==> src/rtl/xil_bram_sdp_1clk_clr_if.sv <==
// User-side bus of the single-clock SDP BRAM with clear engine.
// The master drives the strobes; the slave returns read data, read valid and ready.
interface xil_bram_sdp_1clk_clr_if #(
    parameter int ADR = 8,
    parameter int DAT = 16,
    parameter int NBE = 2
);
    logic           clr;
    logic           wen;
    logic [NBE-1:0] wbe;
    logic [ADR-1:0] wad;
    logic [DAT-1:0] wda;
    logic           ren;
    logic [ADR-1:0] rad;
    logic [DAT-1:0] rda;
    logic           rvl;
    logic           rdy;

    modport master (output clr, wen, wbe, wad, wda, ren, rad, input rda, rvl, rdy);
    modport slave  (input clr, wen, wbe, wad, wda, ren, rad, output rda, rvl, rdy);
endinterface

==> src/rtl/xil_bram_sdp_1clk_clr.sv <==
// Single-clock simple-dual-port BRAM with lane write enables, optional write bypass,
// 1- or 2-stage read pipeline and a zeroing sweep after reset or on clear.
module xil_bram_sdp_1clk_clr #(
    parameter int ADR = 8,
    parameter int DAT = 16,
    parameter int DEP = 256,
    parameter int NBE = 2,
    parameter int DEL = 1,
    parameter int BYP = 1
) (
    input  logic                   clk,
    input  logic                   rstn,
    xil_bram_sdp_1clk_clr_if.slave bus
);
    localparam int             LW    = DAT / NBE;
    localparam logic [ADR:0]   DEP_W = (ADR + 1)'(DEP);
    localparam logic [ADR-1:0] LAST  = ADR'(DEP - 1);

    typedef enum logic {INIT, RUN} state_t;

    state_t         r_state;
    logic [ADR-1:0] r_cnt;
    logic           r_rdy;
    logic [DAT-1:0] r_mem [DEP];
    logic           r_s1_vld;
    logic [DAT-1:0] r_s1_dat;

    logic           w_act;
    logic           w_wad_ok;
    logic           w_rad_ok;
    logic           w_wr_acc;
    logic           w_rd_acc;
    logic           w_mem_we;
    logic [ADR-1:0] w_mem_adr;
    logic [DAT-1:0] w_mem_dat;
    logic [NBE-1:0] w_mem_be;
    logic [DAT-1:0] w_rd_dat;

    // A clear request in RUN wins over user strobes in the same cycle.
    assign w_act    = r_rdy & ~bus.clr;
    assign w_wad_ok = {1'b0, bus.wad} < DEP_W;
    assign w_rad_ok = {1'b0, bus.rad} < DEP_W;
    assign w_wr_acc = w_act & bus.wen & w_wad_ok;
    assign w_rd_acc = w_act & bus.ren;

    always_ff @(posedge clk) begin
        if (!rstn) begin
            r_state <= INIT;
            r_cnt   <= '0;
            r_rdy   <= 1'b0;
        end else begin
            case (r_state)
                INIT: begin
                    if (bus.clr) begin
                        r_cnt <= '0;
                    end else if (r_cnt == LAST) begin
                        r_cnt   <= '0;
                        r_state <= RUN;
                        r_rdy   <= 1'b1;
                    end else begin
                        r_cnt <= r_cnt + 1'b1;
                    end
                end
                RUN: begin
                    if (bus.clr) begin
                        r_state <= INIT;
                        r_cnt   <= '0;
                        r_rdy   <= 1'b0;
                    end
                end
                default: r_state <= INIT;
            endcase
        end
    end

    // The sweep owns the single write port while INIT.
    always_comb begin
        w_mem_we  = 1'b0;
        w_mem_adr = bus.wad;
        w_mem_dat = bus.wda;
        w_mem_be  = bus.wbe;
        if (r_state == INIT) begin
            w_mem_we  = rstn;
            w_mem_adr = r_cnt;
            w_mem_dat = '0;
            w_mem_be  = '1;
        end else if (w_wr_acc) begin
            w_mem_we  = rstn;
        end
    end

    // NOTE: the array has no reset branch so it maps onto block RAM; the sweep zeroes it.
    always_ff @(posedge clk) begin
        if (w_mem_we) begin
            for (int i = 0; i < NBE; i++) begin
                if (w_mem_be[i]) begin
                    r_mem[w_mem_adr][i*LW +: LW] <= w_mem_dat[i*LW +: LW];
                end
            end
        end
    end

    always_comb begin
        w_rd_dat = '0;
        if (w_rad_ok) begin
            w_rd_dat = r_mem[bus.rad];
            if (BYP != 0 && bus.wen && bus.rad == bus.wad) begin
                for (int i = 0; i < NBE; i++) begin
                    if (bus.wbe[i]) begin
                        w_rd_dat[i*LW +: LW] = bus.wda[i*LW +: LW];
                    end
                end
            end
        end
    end

    always_ff @(posedge clk) begin
        if (!rstn) begin
            r_s1_vld <= 1'b0;
            r_s1_dat <= '0;
        end else begin
            r_s1_vld <= w_rd_acc;
            if (w_rd_acc) begin
                r_s1_dat <= w_rd_dat;
            end
        end
    end

    // The output stage keeps draining during INIT so in-flight reads complete.
    if (DEL == 2) begin : g_del2
        logic           r_s2_vld;
        logic [DAT-1:0] r_s2_dat;

        always_ff @(posedge clk) begin
            if (!rstn) begin
                r_s2_vld <= 1'b0;
                r_s2_dat <= '0;
            end else begin
                r_s2_vld <= r_s1_vld;
                if (r_s1_vld) begin
                    r_s2_dat <= r_s1_dat;
                end
            end
        end

        assign bus.rda = r_s2_dat;
        assign bus.rvl = r_s2_vld;
    end else begin : g_del1
        assign bus.rda = r_s1_dat;
        assign bus.rvl = r_s1_vld;
    end

    assign bus.rdy = r_rdy;
endmodule
==> src/flat_wrapper.sv <==
// flat-port wrapper written by rule: the top's interface ports become plain ports
module xil_bram_sdp_1clk_clr_flat 
#(
    parameter int ADR = 8,
    parameter int DAT = 16,
    parameter int DEP = 256,
    parameter int NBE = 2,
    parameter int DEL = 1,
    parameter int BYP = 1
)
  (clk, rstn, bus_clr, bus_wen, bus_wbe, bus_wad, bus_wda, bus_ren, bus_rad, bus_rda, bus_rvl, bus_rdy);
  xil_bram_sdp_1clk_clr_if #(.ADR(ADR), .DAT(DAT), .NBE(NBE)) bus_i ();
  input  logic clk;
  input  logic rstn;
  input wire logic [$bits(bus_i.clr)-1:0] bus_clr;
  input wire logic [$bits(bus_i.wen)-1:0] bus_wen;
  input wire logic [$bits(bus_i.wbe)-1:0] bus_wbe;
  input wire logic [$bits(bus_i.wad)-1:0] bus_wad;
  input wire logic [$bits(bus_i.wda)-1:0] bus_wda;
  input wire logic [$bits(bus_i.ren)-1:0] bus_ren;
  input wire logic [$bits(bus_i.rad)-1:0] bus_rad;
  output wire logic [$bits(bus_i.rda)-1:0] bus_rda;
  output wire logic [$bits(bus_i.rvl)-1:0] bus_rvl;
  output wire logic [$bits(bus_i.rdy)-1:0] bus_rdy;
  assign bus_i.clr = bus_clr;
  assign bus_i.wen = bus_wen;
  assign bus_i.wbe = bus_wbe;
  assign bus_i.wad = bus_wad;
  assign bus_i.wda = bus_wda;
  assign bus_i.ren = bus_ren;
  assign bus_i.rad = bus_rad;
  assign bus_rda = bus_i.rda;
  assign bus_rvl = bus_i.rvl;
  assign bus_rdy = bus_i.rdy;
  xil_bram_sdp_1clk_clr #(.ADR(ADR), .DAT(DAT), .DEP(DEP), .NBE(NBE), .DEL(DEL), .BYP(BYP)) u_core (.clk(clk), .rstn(rstn), .bus(bus_i));
endmodule
==> config.mk <==
export PLATFORM = ihp-sg13g2
export DESIGN_NAME = xil_bram_sdp_1clk_clr_flat
export DESIGN_NICKNAME = d
export VERILOG_FILES = /design/src/rtl/xil_bram_sdp_1clk_clr_if.sv /design/src/rtl/xil_bram_sdp_1clk_clr.sv /design/src/flat_wrapper.sv
export SDC_FILE = /design/constraint.sdc
export NUM_CORES = 2
export LEC_CHECK = 0
export BUFFER_PORTS_ARGS = -buffer_cell sg13g2_buf_2
export CAP_MARGIN = 20
export CORE_ASPECT_RATIO = 1.5
export CORE_MARGIN = 20
export CORE_UTILIZATION = 55
export CTS_CLUSTER_SIZE = 7
export DETAILED_ROUTE_END_ITERATION = 10
export PLACE_DENSITY_LB_ADDON = 0.12
export SLEW_MARGIN = 20
export SYNTH_ARGS = -nofsm -noshare
export SYNTH_HDL_FRONTEND = slang
export SYNTH_SLANG_ARGS = --single-unit
export TNS_END_PERCENT = 50
==> constraint.sdc <==
create_clock -name clk -period 2.4 [get_ports clk]
set_input_delay 0.12 -clock clk [delete_from_list [all_inputs] [get_ports clk]]
set_output_delay 0.12 -clock clk [all_outputs]
set_load 0.05 [all_outputs]
After elaboration in Yosys (flattened, before gate mapping)
Memory sizes are Yosys's and may differ from the RTL's.
Cells that the tools add are included.
{"block": "op_classes", "add_sub_neg": 1, "eq_ne": 5, "mux": 26, "bitwise_logic": 5, "n_reduce_logical": 2}
{"op": "8-bit two-way mux", "n": 6}
{"op": "16-bit two-way mux", "n": 2}
{"op": "8-bit one-hot mux with 2 select lines", "n": 1}
{"op": "1-bit two-way mux", "n": 14}
{"op": "8-bit by 1-bit adder with 8-bit output (second input constant)", "n": 1}
{"op": "8-bit == test", "n": 1}
{"op": "8-bit == test (second input constant)", "n": 1}
{"op": "2-bit inequality test (second input constant)", "n": 2}
{"op": "1-bit one-hot mux with 2 select lines", "n": 2}
{"op": "1-bit AND", "n": 3}
{"op": "3-bit AND reduction", "n": 1}
{"op": "2-bit two-way mux", "n": 1}
{"op": "2-bit by 1-bit inequality test with 1-bit output (second input constant)", "n": 1}
{"op": "1-bit NOT", "n": 2}
{"op": "1-bit logical AND", "n": 1}
{"block": "word_totals", "ff_bits": 27, "mem_bits_rw": 4096, "input_bits": 39, "out_inout_bits": 18, "elab_cells": 45, "n_memories": 1}
{"name": "u_core.r_mem", "words": 256, "width": 16, "read_ports": 1, "rd_ports_with_merged_regs": 0, "wr": 1, "line": "xil_bram_sdp_1clk_clr.sv:24", "rtl": "logic [DAT-1:0] r_mem [DEP];"}

Logic depth before layout (Yosys ltp)
{"block": "logic_depth", "ltp_word": 7, "mapped_depth": 13, "depth_no_buf": 8}

Least setup slack after synthesis
OpenSTA, ideal clock, no wires.
{"block": "synth_timing", "kind": "register -> register", "from": "reg u_core.r_rdy, in the netlist u_core.bus.rdy", "to": "mem u_core.r_mem[93][10]", "setup_time_ps": 123, "t_arrival_ps": 1408, "required_time_ps": 2277, "setup_slack_ps": 869, "path_stages_with_launch": 11, "n_path_buf": 3, "period_less_slack_ps": 1531, "cell_sequence": "dfrbpq_1 > nand2b_2 > o21ai_1 > nand2_2 > nand2b_2 > or2_2 > buf_16 > buf_16 > nor2_2 > buf_8 > mux2_2"}
{"block": "synth_via", "elab_chain_len": 6}
{"element": "start: declaration", "line": "xil_bram_sdp_1clk_clr.sv:23", "rtl": "logic r_rdy;"}
{"element": "start signal: assignment", "line": "xil_bram_sdp_1clk_clr.sv:50", "rtl": "r_rdy <= 1'b0;"}
{"element": "start signal: assignment", "line": "xil_bram_sdp_1clk_clr.sv:59", "rtl": "r_rdy <= 1'b1;"}
{"element": "start signal: assignment", "line": "xil_bram_sdp_1clk_clr.sv:68", "rtl": "r_rdy <= 1'b0;"}
{"element": "1-bit AND", "line": "xil_bram_sdp_1clk_clr.sv:40", "rtl": "assign w_act = r_rdy & ~bus.clr;"}
{"element": "1-bit AND", "line": "xil_bram_sdp_1clk_clr.sv:43", "rtl": "assign w_wr_acc = w_act & bus.wen & w_wad_ok;"}
{"element": "1-bit two-way mux", "line": "xil_bram_sdp_1clk_clr.sv:87", "rtl": "end else if (w_wr_acc) begin"}
{"element": "1-bit two-way mux", "line": "xil_bram_sdp_1clk_clr.sv:82", "rtl": "if (r_state == INIT) begin"}
{"element": "1-bit two-way mux", "line": "xil_bram_sdp_1clk_clr.sv:94", "rtl": "if (w_mem_we) begin"}
{"element": "1-bit two-way mux (implied by the code)", "line": "xil_bram_sdp_1clk_clr.sv:97", "rtl": "r_mem[w_mem_adr][i*LW +: LW] <= w_mem_dat[i*LW +: LW];"}
{"element": "end: declaration", "line": "xil_bram_sdp_1clk_clr.sv:24"}
No other way between the ends.

Final worst setup path
{"block": "layout_timing", "from": "in bus_rad[1]", "to": "reg u_core.r_s1_dat[3], in the netlist u_core.bus.rda[3]"}
{"block": "layout_via", "elab_chain_len": 3, "word_cells_on_any_way": 5, "classes_between": "eq/ne: 1; mux: 2; reduce/logical: 1; memory: 1"}
{"element": "start: declaration", "line": "flat_wrapper.sv:21", "rtl": "input wire logic [$bits(bus_i.rad)-1:0] bus_rad;"}
{"element": "memory 256 x 16 bit / 8-bit == test (equally long branches)"}
{"element": "8-bit two-way mux / 1-bit logical AND (equally long branches)", "line": "xil_bram_sdp_1clk_clr.sv:109, xil_bram_sdp_1clk_clr.sv:107"}
{"element": "16-bit two-way mux (*)", "line": "xil_bram_sdp_1clk_clr.sv:107", "rtl": "if (BYP != 0 && bus.wen && bus.rad == bus.wad) begin"}
{"element": "end signal: assignment", "line": "xil_bram_sdp_1clk_clr.sv:124", "rtl": "r_s1_dat <= w_rd_dat;"}
{"element": "end: declaration", "line": "xil_bram_sdp_1clk_clr.sv:26", "rtl": "logic [DAT-1:0] r_s1_dat;"}
Mark *: on every way between the ends. The rest lies on a longest branch, timed or not.
A chain may end at the register's enable or synchronous reset.

==> flow_results.xml <==
<?xml version="1.0" encoding="UTF-8"?>
<metrics>
  <group name="run_status">
    <metric name="status" unit="">complete, but fails checks</metric>
    <metric name="failing_checks" unit="">fanout limit</metric>
  </group>
  <group name="timing">
    <metric name="grt_setup_unrepaired" unit="">false</metric>
    <metric name="setup-violations-final" unit="">0</metric>
    <metric name="timing.fmax" unit="MHz">421</metric>
    <metric name="final.setup_skew" unit="ns">0.0296</metric>
    <metric name="finalHoldViolCount" unit="">0</metric>
    <metric name="slew_worst_pin" unit="ns">0.710</metric>
    <metric name="setup-tns-final" unit="ns">0</metric>
    <metric name="finalMaxSlewViolations" unit="">0</metric>
    <metric name="drv_fanout" unit="">9</metric>
    <metric name="slew_headroom" unit="">0.717</metric>
    <metric name="post-route-min-period" unit="ns">2.37</metric>
    <metric name="fin_crit_sh" unit="">0.990</metric>
    <metric name="whs" unit="ns">0.251</metric>
  </group>
  <group name="placed_design">
    <metric name="gp_routability_congestion" unit="">0.519</metric>
    <metric name="placedCellCount" unit="">17309</metric>
    <metric name="numPortBuffers" unit="">56</metric>
    <metric name="place_area" unit="um2">390000</metric>
    <metric name="detailed_place_hpwl" unit="um">597000</metric>
  </group>
  <group name="power_and_ir_drop">
    <metric name="power_frac_clock" unit="">0.414</metric>
    <metric name="comb_power_share" unit="">0.031</metric>
    <metric name="power_density" unit="nW/um2">393</metric>
    <metric name="switchingPower" unit="mW">25.0</metric>
    <metric name="power.leakage" unit="nW">17900</metric>
    <metric name="seq_power_share" unit="">0.556</metric>
    <metric name="vdd.ir_drop.worst" unit="mV">24.9</metric>
    <metric name="intPower" unit="mW">143</metric>
    <metric name="power.share.switching" unit="">0.149</metric>
  </group>
  <group name="cells_and_area">
    <metric name="drive_gt1_frac" unit="">0.134</metric>
    <metric name="nets_finish" unit="">18154</metric>
    <metric name="multi_input_comb_area" unit="um2">136000</metric>
    <metric name="regArea" unit="um2">202000</metric>
    <metric name="final_cells" unit="">18175</metric>
    <metric name="n_fill_cell" unit="">28692</metric>
    <metric name="fin_area" unit="um2">427000</metric>
    <metric name="areaGrowthSynthToFinish" unit="%">16.9</metric>
  </group>
  <group name="yosys">
    <metric name="yosysSeqAreaShare" unit="">0.553</metric>
    <metric name="synth_compound_area_frac" unit="">0.0111</metric>
    <metric name="post-synth-top-area-cell" unit="">dfrbpq_1</metric>
    <metric name="synth_seq_cells" unit="">4123</metric>
    <metric name="mapped_avg_cell_area" unit="um2">29.0</metric>
    <metric name="synth_cell_type_count" unit="">39</metric>
    <metric name="synthesis.instances" unit="">12605</metric>
    <metric name="synth_top_cells_by_area" unit="">dfrbpq_1, mux2_1, mux4_1</metric>
    <metric name="multiplexer_fraction_of_the_synthesized_cell_area" unit="">0.332</metric>
    <metric name="yosys.area_share.xor_xnor" unit="">0.000557</metric>
    <metric name="synth-simple-area-share" unit="">0.0290</metric>
    <metric name="combinational_family_with_the_most_area_after_synthesis" unit="">multiplexers</metric>
    <metric name="synth.top_cells.by_count" unit="">dfrbpq_1, mux2_1, mux4_1</metric>
    <metric name="synth_warnings" unit="">1</metric>
    <metric name="synth_most_common_cell" unit="">dfrbpq_1</metric>
    <metric name="most_used_dff_post_synth" unit="">dfrbpq_1</metric>
    <metric name="netlist_area" unit="um2">365000</metric>
    <metric name="synth.top_cell.area_share" unit="">0.553</metric>
  </group>
  <group name="floorplan">
    <metric name="tapcell_cnt" unit="">0</metric>
    <metric name="placement_rows" unit="">263</metric>
    <metric name="die_h" unit="um">1040</metric>
    <metric name="floorplan.die.width" unit="um">705</metric>
    <metric name="die-area" unit="um2">732000</metric>
    <metric name="starting_density_of_the_core" unit="">0.552</metric>
    <metric name="top_level_ports" unit="">57</metric>
    <metric name="fp.coreArea" unit="um2">661000</metric>
  </group>
  <group name="critical_path">
    <metric name="crit_chain" unit="">buf_2, inv_1, buf_4, buf_2, nor3_1, nor2_1, a22oi_1, buf_2, nor4_1, nand2b_1, a221oi_1, a221oi_1, dlygate4sd3_1</metric>
    <metric name="setup.reg_to_reg.worst_slack" unit="ns">0.12</metric>
    <metric name="critical_path.slowest_cell" unit="">dlygate4sd3_1</metric>
    <metric name="crit_path_start_kind" unit="">input pin</metric>
    <metric name="critPathKind" unit="">input pin to register</metric>
    <metric name="critical_path_peak_fanout" unit="">8</metric>
    <metric name="worst-endpoint-required" unit="ns">2.82</metric>
    <metric name="path_common_cell" unit="">buf_2</metric>
    <metric name="critical_path.max_stage_delay" unit="ns">0.42</metric>
    <metric name="critPathCaptureType" unit="">register</metric>
    <metric name="worst-endpoint-arrival" unit="ns">2.79</metric>
  </group>
  <group name="global_routing">
    <metric name="grt-ovfl-total" unit="">0</metric>
    <metric name="gr-usage-metal4" unit="">0.00823</metric>
    <metric name="groute.layer.metal2.usage" unit="">0.339</metric>
    <metric name="grt_first_pass_wirelength" unit="um">1100000</metric>
    <metric name="gr-usage-all-layers" unit="">0.134</metric>
    <metric name="grt.busiest_layer" unit="">Metal2</metric>
    <metric name="grt_start_max_net_pins" unit="">17</metric>
    <metric name="groute.layer.metal3.usage" unit="">0.198</metric>
    <metric name="number_of_global_route_vias_before_repair" unit="">121763</metric>
    <metric name="antenna_violations_before_repair" unit="">26</metric>
  </group>
  <group name="cts">
    <metric name="cts_inserted_buffers" unit="">726</metric>
    <metric name="tritoncts_clock_tree" unit="">built</metric>
    <metric name="cts.reportedPaths.clkPinSlew" unit="ns">0.02</metric>
    <metric name="clock_path_buffers" unit="">4</metric>
    <metric name="cts_max_level" unit="">7</metric>
    <metric name="skew_pair_late_insertion_delay" unit="ns">0.54</metric>
    <metric name="cts-root-buf" unit="">buf_16</metric>
    <metric name="numClockSinks" unit="">4123</metric>
  </group>
  <group name="drt">
    <metric name="routed_via_density" unit="">6.42</metric>
    <metric name="metal4WireLength" unit="um">33600</metric>
    <metric name="metal2Wirelength" unit="um">432000</metric>
    <metric name="metal3_wirelength" unit="um">320000</metric>
    <metric name="detail_route.first_pass.iterations" unit="">5</metric>
    <metric name="route.antenna.remaining_nets" unit="">0</metric>
    <metric name="num_vias" unit="">116655</metric>
    <metric name="drc_errors" unit="">0</metric>
    <metric name="final_wirelength" unit="um">790000</metric>
    <metric name="post_drt_wl_per_cell" unit="um">43.5</metric>
    <metric name="dr.first_iter.drc_count" unit="">7496</metric>
  </group>
  <group name="min_path">
    <metric name="worstHoldPathType" unit="">input pin to register</metric>
  </group>
  <group name="run">
    <metric name="maxcap_viol_count" unit="">0</metric>
  </group>
</metrics>
per-layer routing:
metal	vias up	share of wire
Metal3	2799	0.41
Metal2	55984	0.55
Metal5	-	0.0051
Metal4	138	0.043
Metal1	57734	-
final timing paths:
path	cells past startpoint	start	end
setup / recovery	13	bus_rad[1]	u_core.bus.rda[3]$_SDFFE_PN0P_
setup reg to reg	10	u_core.r_mem[153][3]$_DFFE_PP_	u_core.bus.rda[3]$_SDFFE_PN0P_
hold reg to reg	1	u_core.r_mem[242][12]$_DFFE_PP_	u_core.r_mem[242][12]$_DFFE_PP_
hold / removal	8	bus_wad[1]	u_core.bus.rda[5]$_SDFFE_PN0P_
flip-flops by register name, indices dropped and copies added, names as in the netlist:
name / flops
u_core.bus.rda: 16
u_core.r_state: 1
u_core.bus.rvl: 1
u_core.r_cnt: 8
u_core.r_mem: 4096
u_core.bus.rdy: 1
critical path, delay by kind of cell:
family                 cells  cell delay, ns
buffers and inverters      6            1.34
AO/OA/AOI/OAI              3            0.46
AND/OR/NAND/NOR            4            0.83
cell type report:
type / count / share of cell area
clock buffers: 777 / 0.0826
flip-flops and latches: 4123 / 0.473
multi-input cells: 6920 / 0.319
inverters: 16 / 0.000217
diodes: 11 / 0.000140
tie cells: 4123 / 0.0701
repair buffers: 2205 / 0.0553
what timing repair did:
item | in CTS | in global routing
hold buffers | 34 | 0
setup endpoints to repair | 0 | 465
endpoints found under the hold margin | 144 | 0
setup buffers | 0 | 44
resized for setup | 0 | 11
power by group through the flow:
stage / Sequential (mW) / Combinational (mW) / Clock (mW)
final: 93.2 / 5.15 / 69.4
after CTS: 93.2 / 5.01 / 69.4
after detailed placement: 93.9 / 4.98 / 0
after global placement: 93.9 / 4.99 / 0
after floorplan: 93.9 / 3.92 / 0
after global routing: 93.1 / 5.43 / 71.9
logic make-up after synthesis:
logic type | Yosys count
AOI/OAI and AO/OA | 388
buffers and inverters | 1561
xor gates and xnor gates | 14
DFF | 4123
muxes | 5404
and+or+nand+nor | 1114
other | 1
stage by stage:
step	total power [mW]	utilization	worst slack, ns
floorplan	97.8	-	0.869
global placement	98.9	0.590	-0.366
detailed placement	98.9	0.590	-0.335
global route	170	0.646	0.000226
finish	168	0.646	0.0252
CTS	168	0.644	0.0359
cells in the final DEF (no fill, tap or decap), drive strengths merged:
cell and n:
a21o 10, a21oi 66, a221oi 68, a22oi 71, and2 42, and3 4, and4 4, antennanp 11
buf 2948, dfrbpq 4123, dlygate4sd3 34, inv 16, mux2 4267, mux4 1137, nand2 116, nand2b 152
nand3 48, nand3b 7, nand4 21, nor2 625, nor2b 22, nor3 27, nor4 26, o21ai 173
or2 14, or3 3, or4 3, tiehi 4123, xnor2 10, xor2 4
Power figures use the tool's default switching activity.
